$ cat src/rtl/regfile_wb_sequencer.sv
// regfile_wb_sequencer
// Takes MEM/WB results that carry up to two destination writes and issues
// them to the single register-file write port, one write per cycle. While a
// second (slot 1) write is held, in_ready drops for one cycle.
// Optional feature macro: WB_SEQ_FWD_EN. When it is defined, the held slot 1
// write is exposed on fwd_* so decode can bypass it before it is written.
module regfile_wb_sequencer #(
   parameter int DATA_W   = 64,
   parameter int ADDR_W   = 5,
   parameter int ZERO_REG = 31
) (
   input  logic              clk,
   input  logic              reset_n,
   input  logic              in_valid,
   output logic              in_ready,
   input  logic              in_we0,
   input  logic [ADDR_W-1:0] in_rd0,
   input  logic [DATA_W-1:0] in_data0,
   input  logic              in_we1,
   input  logic [ADDR_W-1:0] in_rd1,
   input  logic [DATA_W-1:0] in_data1,
   output logic [ADDR_W-1:0] WriteRegister,
   output logic [DATA_W-1:0] WriteData,
   output logic              RegWrite,
   output logic              busy,
   output logic              fwd_valid,
   output logic [ADDR_W-1:0] fwd_reg,
   output logic [DATA_W-1:0] fwd_data
);

   typedef enum logic {IDLE = 1'b0, SECOND = 1'b1} state_e;

   localparam logic [ADDR_W-1:0] ZR = ADDR_W'(ZERO_REG);

   state_e              state_q, state_d;
   logic                accept;
   logic [ADDR_W-1:0]   wr_reg_q, wr_reg_d;
   logic [DATA_W-1:0]   wr_data_q, wr_data_d;
   logic                wr_en_q, wr_en_d;
   logic [ADDR_W-1:0]   hold_rd_q, hold_rd_d;
   logic [DATA_W-1:0]   hold_data_q, hold_data_d;

   assign accept = in_valid & in_ready;

   // FSM state register
   always_ff @(posedge clk or negedge reset_n) begin
      if (!reset_n) state_q <= IDLE;
      else          state_q <= state_d;
   end

   // FSM next state: only a dual write leaves IDLE; SECOND always lasts one cycle
   always_comb begin
      state_d = state_q;
      if (state_q == SECOND)
         state_d = IDLE;
      else if (accept && in_we0 && in_we1)
         state_d = SECOND;
   end

   // FSM outputs: ready depends on state alone, never on in_valid
   always_comb begin
      in_ready = (state_q == IDLE);
      busy     = (state_q == SECOND);
   end

   // Next write-port value and hold-register capture. Address/data keep their
   // last value on idle cycles; only the strobe is cleared. Writes to the zero
   // register still present address/data but never raise the strobe.
   always_comb begin
      wr_reg_d    = wr_reg_q;
      wr_data_d   = wr_data_q;
      wr_en_d     = 1'b0;
      hold_rd_d   = hold_rd_q;
      hold_data_d = hold_data_q;
      if (state_q == SECOND) begin
         wr_reg_d  = hold_rd_q;
         wr_data_d = hold_data_q;
         wr_en_d   = (hold_rd_q != ZR);
      end else if (accept) begin
         if (in_we0) begin
            wr_reg_d  = in_rd0;
            wr_data_d = in_data0;
            wr_en_d   = (in_rd0 != ZR);
            if (in_we1) begin
               hold_rd_d   = in_rd1;
               hold_data_d = in_data1;
            end
         end else if (in_we1) begin
            wr_reg_d  = in_rd1;
            wr_data_d = in_data1;
            wr_en_d   = (in_rd1 != ZR);
         end
      end
   end

   // Registered write port and hold register; reset drops any held write
   always_ff @(posedge clk or negedge reset_n) begin
      if (!reset_n) begin
         wr_reg_q    <= '0;
         wr_data_q   <= '0;
         wr_en_q     <= 1'b0;
         hold_rd_q   <= '0;
         hold_data_q <= '0;
      end else begin
         wr_reg_q    <= wr_reg_d;
         wr_data_q   <= wr_data_d;
         wr_en_q     <= wr_en_d;
         hold_rd_q   <= hold_rd_d;
         hold_data_q <= hold_data_d;
      end
   end

   assign WriteRegister = wr_reg_q;
   assign WriteData     = wr_data_q;
   assign RegWrite      = wr_en_q;

`ifdef WB_SEQ_FWD_EN
   assign fwd_valid = busy & (hold_rd_q != ZR);
   assign fwd_reg   = hold_rd_q;
   assign fwd_data  = hold_data_q;
`else
   assign fwd_valid = 1'b0;
   assign fwd_reg   = '0;
   assign fwd_data  = '0;
`endif

endmodule

$ cat config.mk
export PLATFORM = asap7
export DESIGN_NAME = regfile_wb_sequencer
export DESIGN_NICKNAME = d
export VERILOG_FILES = /design/src/rtl/regfile_wb_sequencer.sv
export SDC_FILE = /design/constraint.sdc
export NUM_CORES = 1
export LEC_CHECK = 0
export BUFFER_PORTS_ARGS = -buffer_cell BUFx2_ASAP7_75t_R
export CORE_ASPECT_RATIO = 0.9
export CORE_MARGIN = 2
export CORE_UTILIZATION = 52
export CORNER = WC
export DETAILED_ROUTE_END_ITERATION = 12
export HOLD_SLACK_MARGIN = 15.0
export PLACE_DENSITY = 0.8
export SYNTH_ARGS = -nofsm -noshare
export SYNTH_HDL_FRONTEND = slang
export SYNTH_SLANG_ARGS = --single-unit
$ cat constraint.sdc
# times in ps, capacitances in fF
create_clock -name clk -period 390 [get_ports clk]
set_input_delay 117 -clock clk [delete_from_list [all_inputs] [get_ports clk]]
set_output_delay 117 -clock clk [all_outputs]
set_load 0.5 [all_outputs]
==> impl_metrics.env, run 1 <==
export IMPL_status="finished with violations"
export IMPL_violations="negative setup slack"
export IMPL_ir_drop_uv=3100
export IMPL_rsz0062_at_grt="true"
export IMPL_syn_inst=761
export IMPL_io_pin_count=285
export IMPL_core_area_um2=199
export IMPL_synth_cell_types=23
export IMPL_synth_cell_area_um2=107
export IMPL_max_stage_delay_ps=100
export IMPL_cts_sinks=140
export IMPL_setup_slack_ps=-23.0
export IMPL_post_route_drc_count=0
export IMPL_wl_um=2830
export IMPL_fin_crit_sh_pct=106
export IMPL_critPathTopFamily="flip-flops"
export IMPL_synth_flop_cell="DFFASRHQNx1"
export IMPL_min_period_ps=413
export IMPL_endpoint_kind="primary output"
export IMPL_p_per_area_nw_per_um2=7080
export IMPL_fmax_mhz=2420
export IMPL_syn_mean_instance_area_um2=0.141
export IMPL_synth_top_area_share_pct=49.5
export IMPL_synth_comb_area_leader="compound AO/OA/AOI/OAI gates"
export IMPL_vias_per_cell=6.63
export IMPL_hold_class="primary input to asynchronous set/reset pin"
export IMPL_crit_required_ps=273
export IMPL_cts_made_buffers=17
export IMPL_fin_util_pct=69.3
export IMPL_synth_top_cell_by_area="DFFASRHQNx1"
export IMPL_wl_per_cell_um=2.22
export IMPL_slew_violations=0
export IMPL_relSlewSlack_pct=45.4
export IMPL_first_pass_iters=4
export IMPL_ant_nets=0
export IMPL_ys_seq_elements=140
export IMPL_grt_max_degree=56
export IMPL_yosys_area_share_simple_pct=12.0
export IMPL_port_buffers=214
export IMPL_grt_overflow_total=0
export IMPL_place_gp_congestion=0.563
export IMPL_dp_hpwl_um=2160
export IMPL_layout_nets=1308
export IMPL_finalPower_mw=0.978
export IMPL_syn_to_final_growth_pct=28.7
export IMPL_grt_usage_pct=9.71
export IMPL_crit_type="register to primary output"
export IMPL_htree_levels=4
export IMPL_drive_gt1_share_pct=40.6
export IMPL_critPathBufInv=2
export IMPL_die_area_um2=337
export IMPL_ys_top_cells_by_count="DFFASRHQNx1 (140), INVx1 (140), AO21x1 (138), BUFx2 (95)"
export IMPL_die_h_um=17.6
export IMPL_clkSlewWorstSetupHoldPaths_ps=23
export IMPL_worst_pin_slew_ps=175
export IMPL_finClkSkew_ps=8.14
export IMPL_diodes=0
export IMPL_setup_violations=2
export IMPL_seq_area_frac_synth_pct=49.5
export IMPL_cp_common_cell="BUFx2"
export IMPL_synthTopCellsByArea="DFFASRHQNx1 (49%), AO21x1 (11%), AO222x2 (11%), BUFx2 (6.5%), INVx1 (5.7%)"
export IMPL_synth_xor_area_share_pct=0
export IMPL_cts_buffer_depth=2
export IMPL_max_cap_viol_count=0
export IMPL_leakagePower_nw=1300
export IMPL_crit_path_start_kind="register"
export IMPL_slowest_stage="DFFASRHQNx1"
export IMPL_post_dp_cell_area_um2=129
export IMPL_yosysWarnings=1
export IMPL_num_rows=49
export IMPL_critical_path_cell_chain="BUFx2 -> BUFx2"
export IMPL_arrival_ps=296
export IMPL_cp_max_fo=3
export IMPL_async_flop_share_pct=100
export IMPL_drt_iter0_markers=239
export IMPL_final_cell_count_no_fill=1275
export IMPL_cts_tree="done"
export IMPL_fillers=1046
export IMPL_initial_utilization_pct=53.8
export IMPL_clock_latency_ps=122
export IMPL_synth_compound_area_share_pct=22.8
export IMPL_synth_adder_area_share_pct=0
export IMPL_post_route_cell_area_um2=138
export IMPL_dp_cells=1194
export IMPL_cts_root_buffer="BUFx4"
export IMPL_r2r_slack_ps=21
export IMPL_final_hold_viol_count=0
export IMPL_grt_pass1_vias=7704
export IMPL_die_w_um=19.1
export IMPL_vias=8451
export IMPL_grt_pass1_wl_um=4170
registers in the layout, indices dropped and copies added (netlist names):
| name | count |
|---|---|
| RegWrite | 1 |
| WriteData | 64 |
| WriteRegister | 5 |
| busy | 1 |
| hold_data_q | 64 |
| hold_rd_q | 5 |
placed cells by master, fill, tap and decap left out, types with 2 or more instances in the layout:
cell type    count
BUFx2          220
DFFASRHQNx1    140
TIEHIx1        140
AO21x1         138
INVx1          136
TIELOx1         70
AND2x2          69
AO222x2         69
NOR2x1          69
BUFx3           57
BUFx6f          19
BUFx10          18
INVx3            5
BUFx5            5
INVx2            4
BUFx8            3
AND4x1           2
INVx4            2
metal layers:
metal	routed length (µm)	up-vias	global-route usage (%)
M1	-	3055	-
M2	865	4412	19.7
M3	1270	797	18.2
M4	454	187	5.20
M5	241	0	5.03
M6	0	0	0
M7	0	-	0.0512
power by group:
part	leakage (nW)	internal (mW)	total [mW]	switching, mW
combinational	873	0.157	0.274	0.116
sequential	325	0.352	0.385	0.0324
clock	99.8	0.188	0.319	0.131
total	1300	0.697	0.978	0.280
timing repair:
action	CTS	global route
pin swaps	0	0
endpoints found under the setup margin	3	69
setup buffers	2	47
endpoints found under the hold margin	50	0
hold buffers	1	0
gates resized for setup	1	53
cell families after synthesis:
logic type / count (synthesis)
buffers and inverters: 264
AO/OA/AOI/OAI: 210
flip-flops: 140
AND/OR/NAND/NOR: 145
other: 2
per-stage QoR:
stage | hold WS [ps] | setup slack, ps | setup TNS, ps
5_1_grt | 18.5 | -36.4 | -216
3_5_place_dp | 111 | 3.39 | 0
6_report | 26.3 | -23.0 | -44.3
3_3_place_gp | 111 | 6.19 | 0
2_1_floorplan | 88.8 | 38.1 | 0
4_1_cts | 23.0 | -26.5 | -51.6
final timing paths:
path	end	startpoint	cells after the start
setup reg to reg	WriteData[59]	busy	4
max in group asynchronous	hold_data_q[29]	reset_n	3
hold reg to reg	hold_data_q[14]	hold_data_q[14]	2
min in group clk	hold_data_q[38]	in_data1[38]	2
hold / removal	WriteData[38]	reset_n	2
setup / recovery	in_ready	busy	2
area by class of cell:
type / instances / area, µm² / area share [%]
sequential: 140 / 53.1 / 38.4
tie: 210 / 9.19 / 6.65
multi-input combinational: 355 / 37.4 / 27.1
clock buffer: 23 / 4.37 / 3.17
timing repair buffer: 300 / 24.3 / 17.6
clock inverter: 8 / 0.685 / 0.496
tap: 98 / 2.86 / 2.07
inverter: 141 / 6.25 / 4.53
(Power assumes the default switching activity.)
==> run 2: changes to the inputs <==
--- a/config.mk
+++ b/config.mk
@@ -12,7 +12,7 @@
 export CORNER = WC
 export DETAILED_ROUTE_END_ITERATION = 12
 export HOLD_SLACK_MARGIN = 15.0
-export PLACE_DENSITY = 0.8
+export PLACE_DENSITY = 0.92
 export SYNTH_ARGS = -nofsm -noshare
 export SYNTH_HDL_FRONTEND = slang
 export SYNTH_SLANG_ARGS = --single-unit
==> run 2 against run 1 <==
  * The run still ends with negative setup slack unresolved
  * Global-route usage increased by 0.27 points
  * Sequential power about the same
  * Core utilization decreased by 0.21 points
  * Clock skew decreased by 0.73 ps
  * Clock-buffer cell count decreased by 2
  * Hold slack got worse by 0.72 ps
  * Sequential share of layout area increased by 0.12 points
  * Wire length increased by 3.9%
  * Die area unchanged
  * Critical path type unchanged
  * Critical endpoint unchanged
==> impl_metrics.env, run 2 (synthesis gave the netlist of run 1 again) <==
export IMPL_max_stage_delay_ps=100
export IMPL_core_area_um2=199
export IMPL_r2r_start="busy"
export IMPL_startpoint="busy"
export IMPL_port_buffers=214
export IMPL_io_pin_count=285
export IMPL_grt_overflow_total=0
export IMPL_violations="negative setup slack"
export IMPL_clkSlewWorstSetupHoldPaths_ps=23
export IMPL_clock_latency_ps=122
export IMPL_wl_um=2940
export IMPL_place_gp_congestion=0.580
export IMPL_critPathBufInv=2
export IMPL_wl_per_cell_um=2.31
export IMPL_die_h_um=17.6
export IMPL_rr_worst_depth=5
export IMPL_hold_class="primary input to register"
export IMPL_crit_type="register to primary output"
export IMPL_r2r_slack_ps=3
export IMPL_final_hold_viol_count=0
export IMPL_fillers=1007
export IMPL_crit_required_ps=273
export IMPL_finClkSkew_ps=7.42
export IMPL_cts_made_buffers=17
export IMPL_grt_pass1_vias=7718
export IMPL_setup_violations=2
export IMPL_layout_nets=1307
export IMPL_cts_root_buffer="BUFx4"
export IMPL_path_depth=2
export IMPL_vias=8575
export IMPL_drt_iter0_markers=254
export IMPL_mostFrequentLayoutCell="BUFx2"
export IMPL_endpoint_kind="primary output"
export IMPL_final_cell_mix="BUFx2 (218), DFFASRHQNx1 (140), TIEHIx1 (140)"
export IMPL_grt_usage_pct=9.99
export IMPL_die_area_um2=337
export IMPL_rsz0062_at_grt="true"
export IMPL_min_period_ps=406
export IMPL_critical_path_cell_chain="BUFx3 -> BUFx3"
export IMPL_grt_max_degree=65
export IMPL_grt_pass1_wl_um=4270
export IMPL_leakagePower_nw=1290
export IMPL_fin_util_pct=69.1
export IMPL_num_rows=49
export IMPL_cp_max_fo=2
export IMPL_slew_violations=0
export IMPL_cp_common_cell="BUFx3"
export IMPL_status="finished with violations"
export IMPL_cts_sinks=140
export IMPL_diodes=0
export IMPL_critPathTopFamily="flip-flops"
export IMPL_ant_nets=0
export IMPL_worst_pin_slew_ps=205
export IMPL_max_cap_viol_count=0
export IMPL_finalPower_mw=0.959
export IMPL_slowest_stage="DFFASRHQNx1"
export IMPL_vias_per_cell=6.73
export IMPL_first_pass_iters=4
export IMPL_dp_hpwl_um=2240
export IMPL_ir_drop_uv=3700
export IMPL_relSlewSlack_pct=35.8
export IMPL_initial_utilization_pct=53.8
export IMPL_post_route_drc_count=0
export IMPL_crit_path_start_kind="register"
export IMPL_r2r_end="hold_data_q[6]"
export IMPL_die_w_um=19.1
export IMPL_place_ws_ps=-0.425
export IMPL_cts_tree="done"
export IMPL_fin_crit_sh_pct=104
export IMPL_setup_slack_ps=-15.5
export IMPL_p_per_area_nw_per_um2=6960
export IMPL_cts_buffer_depth=2
export IMPL_crit_end="in_ready"
export IMPL_arrival_ps=289
export IMPL_htree_levels=4
export IMPL_syn_to_final_growth_pct=28.3
export IMPL_drive_gt1_share_pct=40.5
export IMPL_fmax_mhz=2470
-- run 2: cell types whose count changed in the layout (fill, tap and decap cells not counted) --
cell,change
BUFx10,-1
BUFx2,-2
BUFx3,-1
BUFx4,+1
BUFx4f,+1
BUFx5,+3
BUFx6f,-1
BUFx8,-3
INVx1,+1
INVx2,-1
INVx3,+1
INVx4,+2
INVx6,-1
-- run 2: report_power, final --
part           total, mW  switching [mW]  leakage, nW  internal (mW)
sequential         0.385          0.0326          325          0.352
combinational      0.277           0.119          872          0.157
clock              0.297           0.132         89.3          0.164
total              0.959           0.284         1290          0.674
-- run 2: metrics by stage --
stage / instance area [µm²] / hold slack, ps / TNS, ps / instances
detailed placement: 129 / 112 / -0.425 / 1195
CTS: 134 / 22.6 / -29.4 / 1230
global placement: 129 / 111 / 0 / 1195
finish: 138 / 25.6 / -19.0 / 1274
global route: 138 / 18.5 / -191 / 1274
floorplan: 116 / 88.8 / 0 / 969
-- run 2: what timing repair did --
item	4_1_cts	5_1_grt
endpoints found under the hold margin	7	0
resized for setup	5	55
gates cloned	0	0
hold buffers	1	0
setup buffers	3	44
endpoints found under the setup margin	3	97
-- run 2: cell type report --
cell class,count,area (µm²),share of cell area [%]
inverters,141,6.24,4.53
tie cells,210,9.19,6.67
multi-input cells,355,37.4,27.1
clock inverters,10,0.816,0.593
clock buffers,21,3.79,2.75
repair buffers,299,24.3,17.7
flip-flops and latches,140,53.1,38.5
well taps,98,2.86,2.08
-- run 2: worst min-delay path by stage --
stage / start / to / slack (ps) / depth (start not counted)
finish: in_data1[11] / hold_data_q[11] / 26 / 2
detailed placement: WriteData[42] / WriteData[42] / 112 / 2
global placement: hold_data_q[51] / hold_data_q[51] / 111 / 2
CTS: in_data1[10] / hold_data_q[10] / 23 / 2
floorplan: reset_n / RegWrite / 89 / 0
global route: in_data1[48] / hold_data_q[48] / 19 / 2
-- run 2: metal layers --
layer | share of wire [%] | wire, µm | global-route usage (%)
M6 | 0 | 0 | 0
M2 | 29 | 868 | 20.3
M7 | 0 | 0 | 0
M5 | 7.5 | 220 | 3.93
M4 | 16 | 479 | 5.65
M3 | 47 | 1380 | 19.3
